This design was run with a modified .lib file in place of the original IHP SG13G2 PDK's. Gate delays, capacitances and power were changed (see the excerpt below), so these are not the results of the original IHP SG13G2. The PDK's .lef, .gds and wire RC files are unchanged.

===== config.mk =====
export PLATFORM = ihp-sg13g2
export DESIGN_NAME = io_port_responder
export DESIGN_NICKNAME = d
export VERILOG_FILES = /design/src/rtl/io_port_responder.sv
export SDC_FILE = /design/constraint.sdc
export NUM_CORES = 1
export LEC_CHECK = 0
export ABC_AREA = 0
export BUFFER_PORTS_ARGS = -buffer_cell sg13g2_buf_4
export CORE_MARGIN = 25
export CORE_UTILIZATION = 30
export CTS_CLUSTER_DIAMETER = 150
export DETAILED_ROUTE_END_ITERATION = 10
export LIB_FILES = /design/modified/sg13g2_stdcell_typ_1p20V_25C.lib
export SYNTH_ARGS = -nofsm -noshare
export SYNTH_HDL_FRONTEND = slang
export SYNTH_SLANG_ARGS = --single-unit

===== constraint.sdc =====
create_clock -name clk -period 2.1 [get_ports clk]
set_input_delay 0.42 -clock clk [delete_from_list [all_inputs] [get_ports clk]]
set_output_delay 0.42 -clock clk [all_outputs]
set_load 0.1 [all_outputs]

===== src/rtl/io_port_responder.sv =====
// io_port_responder
//
// Device-side responder that sits opposite the CPU's port bus.
//
// Output-capture path
//   Every CPU output-port write (we_o) is pushed into a tagged FIFO as
//   {io_port, out_p[io_port]}. An external consumer drains the FIFO through a
//   first-word-fall-through valid/ready interface. A write that finds the FIFO
//   full (with no simultaneous pop) is dropped and latches the sticky
//   overflow flag.
//
// Input path
//   There is one holding register per CPU input port. A producer loads these
//   registers through s_valid/s_ready, and the CPU consumes them with in_ack.
//   Each register has a full flag, which the CPU sees on ine_pN.
//
// Timer
//   i_timer is a one-cycle interrupt pulse that fires every TIMER_PERIOD
//   enabled cycles.
//
// Ports
//   clk, reset                    clock (rising edge), async active-low reset
//   we_o, io_port, out_p0..3      CPU output-port write
//   m_valid, m_ready, m_port,
//   m_data                        capture FIFO head, to the consumer
//   overflow, ovf_clr             sticky dropped-write flag and its clear
//   s_valid, s_port, s_data,
//   s_ready                       producer side of the input registers
//   in_ack, in_ack_port           CPU consumed an input byte
//   in_p0..3, ine_p0..3           input bytes and {7'b0, full} flags, to the CPU
//   timer_en, i_timer             timer enable and interrupt pulse
module io_port_responder #(
  parameter int FIFO_DEPTH   = 8,
  parameter int TIMER_PERIOD = 1000,
  parameter int TW           = 16
) (
  input  logic       clk,
  input  logic       reset,
  input  logic       we_o,
  input  logic [1:0] io_port,
  input  logic [7:0] out_p0,
  input  logic [7:0] out_p1,
  input  logic [7:0] out_p2,
  input  logic [7:0] out_p3,
  output logic       m_valid,
  input  logic       m_ready,
  output logic [1:0] m_port,
  output logic [7:0] m_data,
  output logic       overflow,
  input  logic       ovf_clr,
  input  logic       s_valid,
  input  logic [1:0] s_port,
  input  logic [7:0] s_data,
  output logic       s_ready,
  input  logic       in_ack,
  input  logic [1:0] in_ack_port,
  output logic [7:0] in_p0,
  output logic [7:0] in_p1,
  output logic [7:0] in_p2,
  output logic [7:0] in_p3,
  output logic [7:0] ine_p0,
  output logic [7:0] ine_p1,
  output logic [7:0] ine_p2,
  output logic [7:0] ine_p3,
  input  logic       timer_en,
  output logic       i_timer
);

  localparam int AW = (FIFO_DEPTH > 1) ? $clog2(FIFO_DEPTH) : 1;
  localparam logic [AW:0]   DEPTH_C = (AW+1)'(FIFO_DEPTH);
  localparam logic [TW-1:0] LAST_C  = TW'(TIMER_PERIOD - 1);

  // ---------------------------------------------------------------------------
  // Capture FIFO
  // ---------------------------------------------------------------------------
  logic [9:0]    mem [FIFO_DEPTH];
  logic [AW-1:0] wr_ptr;
  logic [AW-1:0] rd_ptr;
  logic [AW:0]   count;
  logic [7:0]    out_sel;
  logic [9:0]    head;
  logic          fifo_full;
  logic          do_pop;
  logic          do_push;
  logic          drop;

  always_comb begin
    out_sel = out_p0;
    case (io_port)
      2'd0: out_sel = out_p0;
      2'd1: out_sel = out_p1;
      2'd2: out_sel = out_p2;
      2'd3: out_sel = out_p3;
      default: out_sel = out_p0;
    endcase
  end

  // A pop in the same cycle frees a slot, so a write while full is still
  // accepted when the consumer is draining.
  assign fifo_full = (count == DEPTH_C);
  assign m_valid   = (count != '0);
  assign do_pop    = m_valid && m_ready;
  assign do_push   = we_o && (!fifo_full || do_pop);
  assign drop      = we_o && fifo_full && !do_pop;

  // Head entry is forced to zero while empty so stale data never shows.
  assign head   = mem[rd_ptr];
  assign m_port = m_valid ? head[9:8] : 2'd0;
  assign m_data = m_valid ? head[7:0] : 8'd0;

  // Storage has no reset; the pointers and count define which entries are live.
  always_ff @(posedge clk) begin
    if (do_push) begin
      mem[wr_ptr] <= {io_port, out_sel};
    end
  end

  // Pointers wrap naturally because the depth is a power of two.
  always_ff @(posedge clk or negedge reset) begin
    if (!reset) begin
      wr_ptr <= '0;
      rd_ptr <= '0;
      count  <= '0;
    end else begin
      if (do_push) wr_ptr <= wr_ptr + AW'(1);
      if (do_pop)  rd_ptr <= rd_ptr + AW'(1);
      case ({do_push, do_pop})
        2'b10:   count <= count + (AW+1)'(1);
        2'b01:   count <= count - (AW+1)'(1);
        default: count <= count;
      endcase
    end
  end

  // Setting the flag takes priority over clearing it.
  always_ff @(posedge clk or negedge reset) begin
    if (!reset) begin
      overflow <= 1'b0;
    end else if (drop) begin
      overflow <= 1'b1;
    end else if (ovf_clr) begin
      overflow <= 1'b0;
    end
  end

  // ---------------------------------------------------------------------------
  // Input holding registers
  // ---------------------------------------------------------------------------
  logic [7:0] in_reg [4];
  logic [3:0] full_q;
  logic       load;

  // s_ready comes from the pre-ack state, so an ack and a load that target
  // the same port in one cycle refuse the load; the producer retries.
  assign s_ready = !full_q[s_port];
  assign load    = s_valid && s_ready;

  // The ack clear is written first, so a load to the same (empty) port wins.
  always_ff @(posedge clk or negedge reset) begin
    if (!reset) begin
      full_q <= '0;
      for (int i = 0; i < 4; i++) begin
        in_reg[i] <= '0;
      end
    end else begin
      if (in_ack) begin
        full_q[in_ack_port] <= 1'b0;
      end
      if (load) begin
        full_q[s_port] <= 1'b1;
        in_reg[s_port] <= s_data;
      end
    end
  end

  assign in_p0  = in_reg[0];
  assign in_p1  = in_reg[1];
  assign in_p2  = in_reg[2];
  assign in_p3  = in_reg[3];
  assign ine_p0 = {7'b0, full_q[0]};
  assign ine_p1 = {7'b0, full_q[1]};
  assign ine_p2 = {7'b0, full_q[2]};
  assign ine_p3 = {7'b0, full_q[3]};

  // ---------------------------------------------------------------------------
  // Periodic timer
  // ---------------------------------------------------------------------------
  logic [TW-1:0] tcount;
  logic          tick_q;

  // The pulse is registered when the count wraps. The count simply holds
  // while the timer is disabled, so re-enabling resumes mid-period.
  always_ff @(posedge clk or negedge reset) begin
    if (!reset) begin
      tcount <= '0;
      tick_q <= 1'b0;
    end else if (timer_en) begin
      if (tcount == LAST_C) begin
        tcount <= '0;
        tick_q <= 1'b1;
      end else begin
        tcount <= tcount + TW'(1);
        tick_q <= 1'b0;
      end
    end else begin
      tick_q <= 1'b0;
    end
  end

  // Gating with timer_en makes disable take effect on the output at once.
  assign i_timer = tick_q && timer_en;

endmodule

===== ihp-sg13g2_excerpts/config.mk =====
# Some lines of ihp-sg13g2/config.mk
# The design's config.mk overrides what is set with ?=.
export DONT_USE_CELLS += \
sg13g2_lgcp_1 \
sg13g2_sighold \
sg13g2_slgcp_1 \
sg13g2_dfrbp_2
export IO_PLACER_V ?= Metal2
export IO_PLACER_H ?= Metal3
export MIN_ROUTING_LAYER    ?= Metal2
export MAX_ROUTING_LAYER    ?= Metal5

===== ihp-sg13g2_excerpts/tech.lef =====
# Some lines of ihp-sg13g2/lef/sg13g2_tech.lef
LAYER Metal2
  TYPE ROUTING ;
  DIRECTION VERTICAL ;
  PITCH 0.48 ;
  WIDTH 0.20 ;
END Metal2
LAYER Metal3
  TYPE ROUTING ;
  DIRECTION HORIZONTAL ;
  PITCH 0.42 ;
  WIDTH 0.20 ;
END Metal3
LAYER Metal4
  TYPE ROUTING ;
  DIRECTION VERTICAL ;
  PITCH 0.48 ;
  WIDTH 0.20 ;
END Metal4
LAYER Metal5
  TYPE ROUTING ;
  DIRECTION HORIZONTAL ;
  PITCH 0.42 ;
  WIDTH 0.20 ;
END Metal5
# Some lines of ihp-sg13g2/lef/sg13g2_stdcell.lef
SITE CoreSite
  CLASS CORE ;
  SIZE 0.48 BY 3.78 ;
END CoreSite

===== ihp-sg13g2_excerpts/setRC.tcl =====
# Some lines of ihp-sg13g2/setRC.tcl
# kohm/um and pF/um, for estimates until the routed wires are extracted.
set_layer_rc -layer Metal2 -resistance 2.53519E-03 -capacitance 1.69121E-04
set_layer_rc -layer Metal3 -resistance 1.54329E-03 -capacitance 1.82832E-04
set_layer_rc -layer Metal4 -resistance 6.31424E-04 -capacitance 1.66454E-04
set_layer_rc -layer Metal5 -resistance 6.84051E-04 -capacitance 8.57431E-05
set_wire_rc -signal -resistance 2.07259E-03 -capacitance 1.73072E-04
set_wire_rc -clock -resistance 2.48603E-03 -capacitance 1.44812E-04

===== ihp-sg13g2_excerpts/modified/cells.lib =====
/* modified .lib: these are not the original PDK's values */
/* Excerpt of the modified library that the flow read. Cells: for some kinds of gate, the type with
   the most instances after synthesis (run 1). It also covers part of the worst setup path after
   synthesis (run 1). Some of that path's arcs have their delay table, with only the index points
   near the path's slews and loads. Of an arc's conditions, only those that set its delay on the
   path are kept. The other tables are samples, cut to their first index points. Other cells,
   attributes and tables are omitted. */
/* /design/modified/sg13g2_stdcell_typ_1p20V_25C.lib (modified) */
library (sg13g2_stdcell_typ_1p20V_25C) {
  delay_model : table_lookup;
  capacitive_load_unit (1,pf);
  leakage_power_unit : "1pW";
  time_unit : "1ns";
  voltage_unit : "1V";
  nom_voltage : 1.2;
  power_lut_template (POWER_7x7ds1) {
    variable_1 : input_transition_time;
    variable_2 : total_output_net_capacitance;
  }
  lu_table_template (TIMING_DELAY_7x7ds1) {
    variable_1 : input_net_transition;
    variable_2 : total_output_net_capacitance;
  }
  power_lut_template (passive_POWER_7x1ds1) {
    variable_1 : input_transition_time;
  }
  cell (sg13g2_a21oi_1) {
    area : 9.072;
    cell_leakage_power : 177.439;
    pin (Y) {
      direction : "output";
      function : "!((A1*A2)+B1)";
      timing () {
        related_pin : "A1";
        timing_sense : negative_unate;
        timing_type : combinational;
        cell_rise (TIMING_DELAY_7x7ds1) {
          index_1 ("0.0186, 0.0966");
          index_2 ("0.001, 0.0234");
          values ( \
            "0.0436265, 0.166194", \
            "0.0675625, 0.196381" \
          );
        }
      }
    }
    pin (A1) {
      direction : "input";
      capacitance : 0.00295364;
    }
    pin (A2) {
      direction : "input";
      capacitance : 0.0029885;
    }
    pin (B1) {
      direction : "input";
      capacitance : 0.00282072;
    }
  }
  cell (sg13g2_and2_1) {
    area : 9.072;
    cell_leakage_power : 172.013;
    pin (X) {
      direction : "output";
      function : "(A*B)";
      timing () {
        related_pin : "A";
        timing_sense : positive_unate;
        timing_type : combinational;
        cell_rise (TIMING_DELAY_7x7ds1) {
          index_1 ("0.0186, 0.0966, 0.174");
          index_2 ("0.001, 0.0234, 0.039");
          values ( \
            "0.053038, 0.108066, 0.143028", \
            "0.0787898, 0.134596, 0.169498", \
            "0.0956888, 0.152156, 0.187238" \
          );
        }
      }
    }
    pin (A) {
      direction : "input";
      capacitance : 0.00266969;
    }
    pin (B) {
      direction : "input";
      capacitance : 0.00266293;
    }
  }
  cell (sg13g2_buf_1) {
    area : 7.2576;
    cell_leakage_power : 179.817;
    pin (X) {
      direction : "output";
      function : "A";
      timing () {
        related_pin : "A";
        timing_sense : positive_unate;
        timing_type : combinational;
        cell_rise (TIMING_DELAY_7x7ds1) {
          index_1 ("0.0186, 0.0966");
          index_2 ("0.001, 0.0234, 0.039, 0.0648");
          values ( \
            "0.0352876, 0.0818736, 0.112813, 0.163881", \
            "0.0589118, 0.105952, 0.136941, 0.18793" \
          );
        }
      }
      internal_power () {
        related_pin : "A";
        rise_power (POWER_7x7ds1) {
          index_1 ("0.0186, 0.0966, 0.174");
          index_2 ("0.001, 0.0234, 0.039");
          values ( \
            "0.00554299, 0.00594069, 0.00593047", \
            "0.00527976, 0.00560574, 0.00568023", \
            "0.00531661, 0.00555574, 0.0055641" \
          );
        }
      }
    }
    pin (A) {
      direction : "input";
      capacitance : 0.00233129;
    }
  }
  cell (sg13g2_dfrbpq_1) {
    area : 48.9888;
    cell_leakage_power : 775.984;
    pin (Q) {
      direction : "output";
      function : "IQ";
      timing () {
        related_pin : "CLK";
        timing_sense : non_unate;
        timing_type : rising_edge;
        cell_rise (TIMING_DELAY_7x7ds1) {
          index_1 ("0.0186, 0.0966");
          index_2 ("0.001, 0.0234, 0.039");
          values ( \
            "0.128176, 0.181676, 0.217195", \
            "0.158984, 0.212956, 0.24857" \
          );
        }
      }
    }
    pin (CLK) {
      direction : "input";
      capacitance : 0.00307434;
      internal_power () {
        rise_power (passive_POWER_7x1ds1) {
          index_1 ("0.0186, 0.0966, 0.174");
          values ( \
            "0.013919, 0.0134322, 0.0134655" \
          );
        }
      }
    }
    pin (D) {
      direction : "input";
      capacitance : 0.00157578;
    }
    pin (RESET_B) {
      direction : "input";
      capacitance : 0.00564619;
    }
    ff (IQ,IQN) {
      clear : "RESET_B'";
      clocked_on : "CLK";
      next_state : "D";
    }
  }
  cell (sg13g2_inv_1) {
    area : 5.4432;
    cell_leakage_power : 92.6147;
    pin (Y) {
      direction : "output";
      function : "!(A)";
      timing () {
        related_pin : "A";
        timing_sense : negative_unate;
        timing_type : combinational;
        cell_rise (TIMING_DELAY_7x7ds1) {
          index_1 ("0.0186, 0.0966");
          index_2 ("0.001, 0.0234");
          values ( \
            "0.0143953, 0.0594278", \
            "0.0278834, 0.0891653" \
          );
        }
      }
    }
    pin (A) {
      direction : "input";
      capacitance : 0.00298215;
    }
  }
  cell (sg13g2_mux2_1) {
    area : 18.144;
    cell_leakage_power : 364.582;
    pin (X) {
      direction : "output";
      function : "(!S*A0)+(S*A1)";
      timing () {
        related_pin : "S";
        timing_sense : positive_unate;
        timing_type : combinational;
        when : "(!A0 * A1)";
        cell_rise (TIMING_DELAY_7x7ds1) {
          index_1 ("0.0966, 0.174");
          index_2 ("0.001, 0.0234");
          values ( \
            "0.0669143, 0.108138", \
            "0.0806618, 0.122538" \
          );
        }
      }
      internal_power () {
        related_pin : "S";
        rise_power (POWER_7x7ds1) {
          index_1 ("0.0186, 0.0966");
          index_2 ("0.001, 0.0234, 0.039");
          values ( \
            "0.0102568, 0.0106868, 0.0107179", \
            "0.0101535, 0.0105618, 0.0106278" \
          );
        }
      }
    }
    pin (A0) {
      direction : "input";
      capacitance : 0.0030308;
    }
    pin (A1) {
      direction : "input";
      capacitance : 0.00314422;
    }
    pin (S) {
      direction : "input";
      capacitance : 0.00550484;
    }
  }
  cell (sg13g2_nand2_1) {
    area : 7.2576;
    cell_leakage_power : 113.744;
    pin (Y) {
      direction : "output";
      function : "!(A*B)";
      timing () {
        related_pin : "A";
        timing_sense : negative_unate;
        timing_type : combinational;
        cell_rise (TIMING_DELAY_7x7ds1) {
          index_1 ("0.0186, 0.0966, 0.174");
          index_2 ("0.001, 0.0234");
          values ( \
            "0.0168113, 0.0642766", \
            "0.0323421, 0.0958396", \
            "0.0400927, 0.120848" \
          );
        }
      }
    }
    pin (A) {
      direction : "input";
      capacitance : 0.00291479;
    }
    pin (B) {
      direction : "input";
      capacitance : 0.0030079;
    }
  }
  cell (sg13g2_nor2_1) {
    area : 7.2576;
    cell_leakage_power : 159.213;
    pin (Y) {
      direction : "output";
      function : "!(A+B)";
      timing () {
        related_pin : "B";
        timing_sense : negative_unate;
        timing_type : combinational;
        cell_fall (TIMING_DELAY_7x7ds1) {
          index_1 ("0.0186, 0.0966");
          index_2 ("0.001, 0.0234");
          values ( \
            "0.0131632, 0.0442444", \
            "0.0259179, 0.0718686" \
          );
        }
      }
    }
    pin (A) {
      direction : "input";
      capacitance : 0.00367922;
    }
    pin (B) {
      direction : "input";
      capacitance : 0.00353206;
    }
  }
  cell (sg13g2_nor4_1) {
    area : 10.8864;
    pin (Y) {
      direction : "output";
      function : "!(A+B+C+D)";
      timing () {
        related_pin : "C";
        timing_sense : negative_unate;
        timing_type : combinational;
        cell_rise (TIMING_DELAY_7x7ds1) {
          index_1 ("0.0186, 0.0966, 0.174");
          index_2 ("0.0648, 0.108");
          values ( \
            "0.510313, 0.814398", \
            "0.526654, 0.831078", \
            "0.541799, 0.846462" \
          );
        }
      }
    }
    pin (A) {
      direction : "input";
      capacitance : 0.00361397;
    }
    pin (B) {
      direction : "input";
      capacitance : 0.00363363;
    }
    pin (C) {
      direction : "input";
      capacitance : 0.00359652;
    }
    pin (D) {
      direction : "input";
      capacitance : 0.00342743;
    }
  }
  cell (sg13g2_o21ai_1) {
    area : 9.072;
    cell_leakage_power : 117.775;
    pin (Y) {
      direction : "output";
      function : "!((A1+A2)*B1)";
      timing () {
        related_pin : "A1";
        timing_sense : negative_unate;
        timing_type : combinational;
        cell_rise (TIMING_DELAY_7x7ds1) {
          index_1 ("0.0186, 0.0966");
          index_2 ("0.001, 0.0234, 0.039");
          values ( \
            "0.0441154, 0.147594, 0.218449", \
            "0.0629299, 0.168981, 0.240024" \
          );
        }
      }
    }
    pin (A1) {
      direction : "input";
      capacitance : 0.00387728;
    }
    pin (A2) {
      direction : "input";
      capacitance : 0.00384169;
    }
    pin (B1) {
      direction : "input";
      capacitance : 0.00369107;
    }
  }
  cell (sg13g2_or4_1) {
    area : 14.5152;
    cell_leakage_power : 245.736;
    pin (X) {
      direction : "output";
      function : "(A+B+C+D)";
      timing () {
        related_pin : "A";
        timing_sense : positive_unate;
        timing_type : combinational;
        cell_rise (TIMING_DELAY_7x7ds1) {
          index_1 ("0.0186, 0.0966");
          index_2 ("0.001, 0.0234");
          values ( \
            "0.074305, 0.15091", \
            "0.121693, 0.19813" \
          );
        }
      }
    }
    pin (A) {
      direction : "input";
      capacitance : 0.00245846;
    }
    pin (B) {
      direction : "input";
      capacitance : 0.00237229;
    }
    pin (C) {
      direction : "input";
      capacitance : 0.00234117;
    }
    pin (D) {
      direction : "input";
      capacitance : 0.00226318;
    }
  }
  cell (sg13g2_tiehi) {
    area : 7.2576;
    cell_leakage_power : 52.2595;
    pin (L_HI) {
      direction : "output";
      function : "1";
    }
  }
  cell (sg13g2_xnor2_1) {
    area : 14.5152;
    cell_leakage_power : 282.412;
    pin (Y) {
      direction : "output";
      function : "!(A^B)";
      timing () {
        related_pin : "A";
        timing_sense : non_unate;
        timing_type : combinational;
        cell_rise (TIMING_DELAY_7x7ds1) {
          index_1 ("0.0186, 0.0966");
          index_2 ("0.001, 0.0234");
          values ( \
            "0.0337256, 0.115577", \
            "0.0508014, 0.135521" \
          );
        }
      }
    }
    pin (A) {
      direction : "input";
      capacitance : 0.00719589;
    }
    pin (B) {
      direction : "input";
      capacitance : 0.00651304;
    }
  }
}

Results with the modified .lib:
# --- After elaboration in Yosys (flattened, before gate mapping) ---
# Memory sizes are Yosys's and may differ from the RTL's.
# Index checks and enable logic that the tools add are counted.
op_classes:
  bitwise: 4
  eq_ne: 7
  n_reduce_logical: 17
  n_lt_le_gt_ge: 6
  add_sub_neg: 5
  mux: 22
op_table:
  columns: ["cell", "count"]
  rows:
  - ["bitwise mux 32 bit", 1]
  - ["one-hot mux 8 bit (4 select lines)", 1]
  - ["adder 16 x 1 -> 16 bit, second input constant", 1]
  - ["demux 8 bit (select 2 bit)", 1]
  - ["equality test 16 x 10 -> 1 bit, second input constant", 1]
  - ["2-to-1 mux 16 bit", 1]
  - ["2-to-1 mux 8 bit", 2]
  - ["logical AND 1 bit", 9]
  - ["2-to-1 mux 1 bit", 9]
  - ["2-to-1 mux 4 bit", 2]
  - ["one-hot mux 4 bit (2 select lines)", 1]
  - ["adder 3 x 1 -> 3 bit, second input constant", 2]
  - ["equality test 2 bit, second input constant", 3]
  - ["less-than comparator 2 x 3 -> 1 bit, second input constant", 2]
  - ["adder 4 x 1 -> 4 bit, second input constant", 1]
  - ["AND 4 bit", 1]
  - ["demux 1 bit (select 2 bit)", 2]
  - ["equality test 2 x 1 -> 1 bit, second input constant", 2]
  - ["equality test 4 bit, second input constant", 1]
  - [">= comparator 2 x 1 -> 1 bit, second input constant", 2]
  - ["inverter 4 bit", 1]
  - ["bitwise OR 4 bit", 1]
  - ["nonzero test 2 bit", 2]
  - ["nonzero test 4 bit", 1]
  - ["other kinds (9)", 11]
word_totals:
  ramBits: 80
  in_bits: 54
  out_inout_bits: 78
  n_memories: 1
  register_bits: 64
  wordCells: 73
mem_list:
  columns: ["name", "depth", "word_bits", "rd", "rd_ports_with_merged_regs", "write_ports", "line", "rtl"]
  rows:
  - ["mem", 8, 10, 1, 0, 1, "76", "logic [9:0] mem [FIFO_DEPTH];"]

# --- Depth between registers and ports, before layout ---
# Gate-level depths: netlist (run 1).
depth:
  word_depth: 9
  depth_mapped: 7
  ltp_nobuf: 5

# --- Worst setup path after synthesis (run 1) ---
# Ideal clock, no wire load.
synth_path:
  path_type: "reg-to-output"
  start: "register rd_ptr[1]"
  end: "output port m_data[0]"
  t_required_ns: 1.680
  arrival_time_ns: 1.214
  n_path_buf: 2
  path_stages_with_launch: 6
  setup_slack_ns: 0.466
  cell_sequence: "dfrbpq_1 > buf_1 > buf_1 > mux2_1 > nor2_1 > nor4_1"
synth_via:
  elab_chain_len: 2
synth_rtl:
  columns: ["element", "line", "rtl"]
  rows:
  - ["from (decl)", "78", "logic [AW-1:0] rd_ptr;"]
  - ["from (signal assigned)", "126", "if (do_pop) rd_ptr <= rd_ptr + AW'(1);"]
  - ["memory (8 x 10 bit)", null, null]
  - ["2-to-1 mux 8 bit", "109", "assign m_data = m_valid ? head[7:0] : 8'd0;"]
  - ["to (decl)", "48", "output logic [7:0] m_data,"]
# Every way passes these cells.

# --- Worst setup path after layout (run 1) ---
layout_path:
  start: "register rd_ptr[2]"
  end: "output port m_port[1]"
layout_via:
  elab_chain_len: 2
layout_rtl:
  columns: ["element", "line", "rtl"]
  rows:
  - ["memory (8 x 10 bit)", null, null]
  - ["2-to-1 mux 2 bit", "108", "assign m_port = m_valid ? head[9:8] : 2'd0;"]
  - ["to (decl)", "47", "output logic [1:0] m_port,"]
# Every way passes these cells.

# --- Cells and area after synthesis (run 1), for the excerpt's cell types ---
synth_cells_by_type:
  columns: ["lib_cell", "count", "total_area_um2"]
  rows:
  - ["dfrbpq_1", 144, 7054.4]
  - ["mux2_1", 138, 2503.9]
  - ["buf_1", 56, 406.4]
  - ["nand2_1", 26, 188.7]
  - ["nor2_1", 25, 181.4]
  - ["o21ai_1", 17, 154.2]
  - ["xnor2_1", 15, 217.7]
  - ["nor4_1", 11, 119.8]
  - ["a21oi_1", 11, 99.8]
  - ["inv_1", 7, 38.1]
  - ["and2_1", 4, 36.3]
  - ["or4_1", 1, 14.5]
  - ["tiehi", 1, 7.3]
  - ["other types (18)", 136, 1759.7]
  - ["all cells", 592, 12782.2]

# --- Slew, load and delay along the worst setup path after synthesis (run 1) ---
# Ideal clock, no wire load.
synth_launch:
  path_type: "reg-to-output"
  launch_clk_at_ns: 0.0000
synth_path_arcs:
  columns: ["lib_cell", "pins", "edges", "input_transition_ns", "load_pF", "arc_delay_ns"]
  rows:
  - ["dfrbpq_1", "CLK->Q", "rise->rise", 0.0000, 0.0024, 0.1241]
  - ["buf_1", "A->X", "rise->rise", 0.0184, 0.0190, 0.0727]
  - ["buf_1", "A->X", "rise->rise", 0.0612, 0.0548, 0.1572]
  - ["mux2_1", "S->X", "rise->rise", 0.1636, 0.0036, 0.0837]
  - ["nor2_1", "B->Y", "rise->fall", 0.0204, 0.0036, 0.0171]
  - ["nor4_1", "C->Y", "fall->rise", 0.0226, 0.1000, 0.7589]
synth_path_end:
  arrival_time_ns: 1.2137
  t_required_ns: 1.6800
  setup_slack_ns: 0.4663

Results with the modified .lib:
==> impl_metrics.py, run 1 <==
metrics = {
    "clocking": {
        "cts_setup_buffers": 0,
        "cts-hold-fix-buffers": 0,
        "cts_resized": 0,
        "cts_buffer_depth": 3,
        "cts_buffers": 49,
        "cts_root_buf": "buf_8",
        "clkLatencyLatePin_ns": 0.26,
        "htreeDepth": 5,
        "cts_tree": "built",
        "clkTransAtPathRegs_ns": 0.02,
        "clock-sinks": 144,
    },
    "routing": {
        "drtIter0Drc": 148,
        "dr_wl_metal3_microns": 11000,
        "wl_metal4_microns": 144,
        "wl_metal2_microns": 13800,
        "drt_pass1_iterations": 4,
        "wl_per_cell_microns": 29.9,
        "drt-total-wl_microns": 24900,
        "vias": 4634,
        "drtAntennaViolNets": 0,
        "drc": 0,
        "via_per_inst": 5.57,
        "top_layer": "Metal4",
    },
    "power_and_ir_drop": {
        "leakage_nw": 1710,
        "power.switching_mw": 4.44,
        "p_int_mw": 10.8,
        "pwr-share-comb_pct": 31.6,
        "peakVddDrop_uv": 10200,
        "p_sw_share_pct": 29.2,
        "clkPwrFrac_pct": 21.3,
        "p_seq_share_pct": 47.1,
        "cellPowerDensity_nw_per_um2": 938,
    },
    "synthesis": {
        "synth_compound_area_share_pct": 2.70,
        "synth.avg_cell_area_sq_um": 21.6,
        "synth_xor_area_share_pct": 2.27,
        "synthMuxAreaShare_pct": 22.9,
        "synth_warnings": 1,
        "syn_inst": 592,
        "ys_dominant_reg_cell": "dfrbpq_1",
        "ys_seq_area_share_pct": 55.2,
        "synth_cell_types": 31,
        "synthSimpleGateAreaFrac_pct": 10.8,
        "synth_comb_area_leader": "multiplexers",
        "ys_ff_latch": 144,
        "netlist_area_sq_um": 12800,
    },
    "final_layout": {
        "instances_no_fill": 832,
        "final_common_cell": "dfrbpq_1",
        "n_fill_cell": 2537,
        "drive_gt1_share_pct": 18.6,
        "final_cell_mix": "144 x dfrbpq_1, 138 x mux2_1, 103 x buf_4",
        "nets": 872,
        "regArea_sq_um": 7050,
        "multiInputGateArea_sq_um": 4940,
        "area_growth_pct": 27.1,
        "antennaDiodeCount": 0,
        "fin_area_sq_um": 16200,
        "final_util_pct": 38.7,
    },
    "die": {
        "ios": 132,
        "dieArea_sq_um": 65700,
        "die_w_microns": 256,
        "floorplan.initialDensity_pct": 30.4,
        "rows": 54,
        "n_tap_cell": 0,
        "core-area_sq_um": 42000,
        "fp.dieH_microns": 256,
    },
    "worst_setup_path": {
        "cp.arrival_ns": 1.16,
        "slowest_stage": "dfrbpq_1",
        "crit_required_ns": 1.68,
        "cp_top_family": "buffers and inverters",
        "path_cells": "buf_1 -> buf_1 -> buf_1 -> a21oi_1 -> mux4_1 -> nor2_1 -> buf_4",
        "cp_common_cell": "buf_1",
        "path_max_fanout": 8,
        "regToRegSetupSlack_ns": 0.91,
        "rr_endpoint": "mem[6][9]$_DFFE_PP_",
        "timing.rr.start": "count[1]$_DFFE_PN0P_",
        "critPathCaptureType": "output pin",
        "worstSetupStartpointType": "flip-flop",
        "setup.worst_path.class": "flip-flop to output pin",
        "path_buf_inv": 4,
        "slowest_delay_ns": 0.21,
        "r2r_cells": 6,
    },
    "worst_hold_path": {
        "holdPathStages": 1,
        "hold_end": "tcount[15]$_DFFE_PN0P_",
        "worst_hold_path_type": "flip-flop to flip-flop",
        "min_from": "tcount[15]$_DFFE_PN0P_",
    },
    "place": {
        "dpl_cell_area_sq_um": 14700,
        "dp_hpwl_microns": 19000,
        "gp_congestion": 0.537,
        "io_buffers": 103,
        "dp.cells": 767,
    },
    "outcome": {
        "violations": "fanout limit",
        "status": "finished, violations left",
    },
    "timing": {
        "finalHoldViolCount": 0,
        "clock.fmax_mhz": 633,
        "grt_setup_unrepaired": "no",
        "worstMarginPinSlew_ns": 0.457,
        "slew_viol_final": 0,
        "finalSetupViolCount": 0,
        "maxSlewHeadroom_pct": 81.8,
        "fin_skew_ns": 0.0129,
        "min_period_ns": 1.58,
        "finalSetupTns_ns": 0,
        "finalCritPeriodShare_pct": 75.2,
        "fanout_violations": 1,
    },
    "grt": {
        "grt_pass1_wl_microns": 37100,
        "antenna_found_initial": 0,
        "overflow": 0,
        "grt_pass1_vias": 5039,
        "track_usage_pct": 5.05,
        "grt_max_degree": 17,
    },
    "job": {
        "maxCapViolations": 0,
    },
}
-- cell type report --
type                            count  share of cell area, %
Clock inverter                     16                  0.536
Inverter                            7                  0.235
Clock buffer                       49                   9.26
Multi-Input combinational cell    358                   30.4
Timing Repair Buffer              150                   11.3
Sequential cell                   144                   43.4
Tie cell                          108                   4.82
-- registers in the layout (all words and copies together) (netlist names) --
signal / count
overflow: 1
mem: 80
count: 4
in_p3: 8
in_p0: 8
in_p1: 8
rd_ptr: 3
tick_q: 1
in_p2: 8
tcount: 16
wr_ptr: 3
full_q: 4
-- logic make-up (layout without fill, tap and decap cells) --
logic type | count (synthesis) | in the layout
other | 2 | 108
buffers and inverters | 88 | 222
XOR/XNOR | 20 | 20
AND/OR/NAND/NOR | 153 | 153
flip-flops | 144 | 144
AO/OA/AOI/OAI | 36 | 36
multiplexers | 149 | 149
-- worst max-delay path by stage --
stage	startpoint	to	slack, ns	depth (start not counted)
floorplan	rd_ptr[1]$_DFFE_PN0P_	m_data[0]	0.47	5
global placement	m_ready	mem[6][9]$_DFFE_PP_	0.71	6
detailed placement	m_ready	mem[6][9]$_DFFE_PP_	0.68	6
CTS	rd_ptr[2]$_DFFE_PN0P_	m_port[1]	0.49	7
global route	count[1]$_DFFE_PN0P_	m_data[2]	0.39	5
finish	rd_ptr[2]$_DFFE_PN0P_	m_port[1]	0.52	7
-- per-stage QoR --
| stage | power (mW) | worst slack, ns | hold WS, ns |
|---|---|---|---|
| after floorplan | 10.9 | 0.466 | 0.204 |
| after global placement | 12.0 | 0.707 | 0.214 |
| after detailed placement | 12.1 | 0.679 | 0.214 |
| after CTS | 15.3 | 0.495 | 0.218 |
| after global routing | 15.8 | 0.387 | 0.235 |
| final | 15.2 | 0.520 | 0.215 |
-- worst reg2reg max path: stages (launching register included) --
cell and delay (ns):
dfrbpq_1 0.21, nor3_2 0.05, nand3b_1 0.06, buf_1 0.11, nand4_1 0.40, buf_1 0.17
mux2_1 0.09
-- layer usage --
metal / GRT usage [%] / vias to the layer above
Metal1: - / 2526
Metal2: 12.5 / 2081
Metal3: 8.17 / 27
Metal4: 0 / 0
Metal5: 0 / -
-- synth_stat cells, types with 3 or more instances --
cell      number  area, sq um
nand2b_1      16          145
mux4_1        11          419
a21oi_1       11         99.8
buf_1         56          406
a22oi_1        6         65.1
nor2b_1       19          172
and4_1         3         43.5
nor3_1        13          118
xor2_1         5         72.6
buf_2         13          118
buf_8          4         94.3
buf_4          8          116
xnor2_1       15          218
o21ai_1       17          154
nor2_1        25          181
dfrbpq_1     144         7050
mux2_1       138         2500
and2_1         4         36.3
nand2_1       26          189
nor4_1        11          120
nand4_1       11          120
nand3_1       19          172
inv_1          7         38.1
-- power groups by stage --
stage / Clock [mW] / Combinational (mW) / Sequential [mW]
CTS: 3.28 / 4.87 / 7.19
detailed placement: 0 / 4.85 / 7.21
global route: 3.40 / 5.10 / 7.29
floorplan: 0 / 3.12 / 7.75
global placement: 0 / 4.84 / 7.20
finish: 3.24 / 4.82 / 7.18
Power figures use the tool's default switching activity.
==> run 2, diff against run 1 <==
==> constraint.sdc (replaced) <==
create_clock -name clk -period 1.65 [get_ports clk]
set_input_delay 0.33 -clock clk [delete_from_list [all_inputs] [get_ports clk]]
set_output_delay 0.33 -clock clk [all_outputs]
set_load 0.1 [all_outputs]
Results with the modified .lib:
==> run 2 against run 1 <==
  * The flow still finishes with violations (fanout limit)
  * Clock power rose by 28%
  * Critical endpoint unchanged
  * Non-clock buffer count rose by 2
  * Register-to-register slack got worse by 0.38 ns
  * Highest routed layer unchanged
  * Total power grew 27%
  * Count of clock-buffer cells in the layout stayed put
==> impl_metrics.py, run 2 (synthesis results as in run 1) <==
metrics = {
    "worst_setup_path": {
        "critPathCaptureType": "output pin",
        "slowest_delay_ns": 0.22,
        "timing.rr.start": "count[0]$_DFFE_PN0P_",
        "regToRegSetupSlack_ns": 0.53,
        "worstSetupStartpointType": "flip-flop",
        "path_cells": "buf_1 -> buf_1 -> a21oi_1 -> mux4_1 -> nor2_1 -> buf_4",
        "crit_required_ns": 1.32,
        "cp.arrival_ns": 1.14,
        "path_max_fanout": 8,
        "cp_common_cell": "buf_1",
        "slowest_stage": "dfrbpq_1",
        "setup.worst_path.class": "flip-flop to output pin",
        "rr_endpoint": "mem[5][7]$_DFFE_PP_",
        "r2r_cells": 7,
    },
    "worst_hold_path": {
        "min_from": "timer_en",
        "holdPathStages": 2,
        "hold_end": "tcount[0]$_DFFE_PN0P_",
        "worst_hold_path_type": "input pin to flip-flop",
    },
    "timing": {
        "worstMarginPinSlew_ns": 0.430,
        "min_period_ns": 1.47,
        "clock.fmax_mhz": 682,
        "finalSetupTns_ns": 0,
        "slew_viol_final": 0,
        "fin_skew_ns": 0.0115,
        "fanout_violations": 1,
        "grt_setup_unrepaired": "no",
        "finalCritPeriodShare_pct": 88.9,
        "finalSetupViolCount": 0,
        "maxSlewHeadroom_pct": 82.9,
        "finalHoldViolCount": 0,
    },
    "final_layout": {
        "area_growth_pct": 27.3,
        "fin_area_sq_um": 16300,
        "antennaDiodeCount": 0,
        "final_cell_mix": "144 x dfrbpq_1, 138 x mux2_1, 103 x buf_4",
        "regArea_sq_um": 7050,
        "final_common_cell": "dfrbpq_1",
        "nets": 874,
        "multiInputGateArea_sq_um": 4940,
        "largest_reg_flops": 80,
        "top_register": "mem",
        "final_util_pct": 38.7,
        "n_fill_cell": 2543,
        "reg_top3": "mem: 80 flops, tcount: 16 flops",
        "drive_gt1_share_pct": 19.1,
    },
    "outcome": {
        "status": "finished, violations left",
        "violations": "fanout limit",
    },
    "place": {
        "dpl_cell_area_sq_um": 14700,
        "gp_congestion": 0.537,
        "io_buffers": 103,
        "dp_hpwl_microns": 19100,
    },
    "routing": {
        "wl_per_cell_microns": 30.2,
        "drtIter0Drc": 157,
        "via_per_inst": 5.67,
        "vias": 4726,
        "drc": 0,
        "drtAntennaViolNets": 0,
        "drt_pass1_iterations": 4,
        "drt-total-wl_microns": 25200,
    },
    "job": {
        "maxCapViolations": 0,
    },
    "grt": {
        "grt_max_degree": 17,
        "track_usage_pct": 5.19,
        "grt_pass1_vias": 5224,
        "grt_pass1_wl_microns": 38400,
        "antenna_found_initial": 0,
        "overflow": 0,
    },
    "die": {
        "fp.dieH_microns": 256,
        "core-area_sq_um": 42000,
        "rows": 54,
        "ios": 132,
        "n_tap_cell": 0,
        "dieArea_sq_um": 65700,
        "floorplan.initialDensity_pct": 30.4,
        "die_w_microns": 256,
    },
    "clocking": {
        "clkTransAtPathRegs_ns": 0.02,
        "cts_tree": "built",
        "clkLatencyLatePin_ns": 0.26,
        "htreeDepth": 5,
        "cts_buffer_depth": 3,
        "cts_root_buf": "buf_8",
        "clock-sinks": 144,
        "cts_buffers": 49,
        "cts_resized": 0,
        "cts_setup_buffers": 0,
        "cts-hold-fix-buffers": 0,
    },
    "power_and_ir_drop": {
        "leakage_nw": 1710,
        "cellPowerDensity_nw_per_um2": 1190,
        "peakVddDrop_uv": 14600,
    },
}
-- run 2: cell count changes in the layout (fill, tap and decap cells not counted), sizes merged --
cell  previous run  this run
buf            199       201
-- run 2: cell type report --
class | instances | area share (%)
flip-flops and latches | 144 | 43.4
multi-input cells | 358 | 30.4
repair buffers | 152 | 11.4
clock buffers | 49 | 9.25
tie cells | 108 | 4.82
clock inverters | 16 | 0.535
inverters | 7 | 0.234
-- run 2: worst max path at each step --
stage | end | start
2_1_floorplan | m_data[0] | rd_ptr[1]$_DFFE_PN0P_
3_3_place_gp | mem[1][9]$_DFFE_PP_ | m_ready
3_5_place_dp | mem[1][5]$_DFFE_PP_ | m_ready
4_1_cts | m_data[7] | count[0]$_DFFE_PN0P_
5_1_grt | m_data[2] | rd_ptr[1]$_DFFE_PN0P_
6_report | m_port[1] | rd_ptr[2]$_DFFE_PN0P_
-- run 2: stage by stage --
stage          setup WS (ns)  total power [mW]  std cells  hold slack, ns
2_1_floorplan          0.106              13.8        698           0.204
3_3_place_gp           0.446              15.3        769           0.217
4_1_cts                0.178              19.5        834           0.164
3_5_place_dp           0.440              15.4        769           0.217
5_1_grt               0.0899              20.1        834           0.156
6_report               0.184              19.4        834           0.185
-- run 2: worst max-delay path: cells and delay by family, from the launching register on --
kind,cells,cell delay (ns)
mux,1,0.11
flops,1,0.22
simple gates,1,0.05
buf+inv,3,0.42
compound gates,1,0.09
-- run 2: routing by layer --
layer	track usage (%)	routed length [microns]	up-vias
Metal4	0	134	0
Metal2	12.8	14100	2174
Metal3	8.41	10900	19
Metal1	-	-	2533
Metal5	0	0	-
-- run 2: where the power goes --
part	switching, mW	total, mW	internal [mW]
Clock	1.32	4.14	2.81
Combinational	3.69	6.14	2.45
Sequential	0.659	9.14	8.48
Total	5.68	19.4	13.7
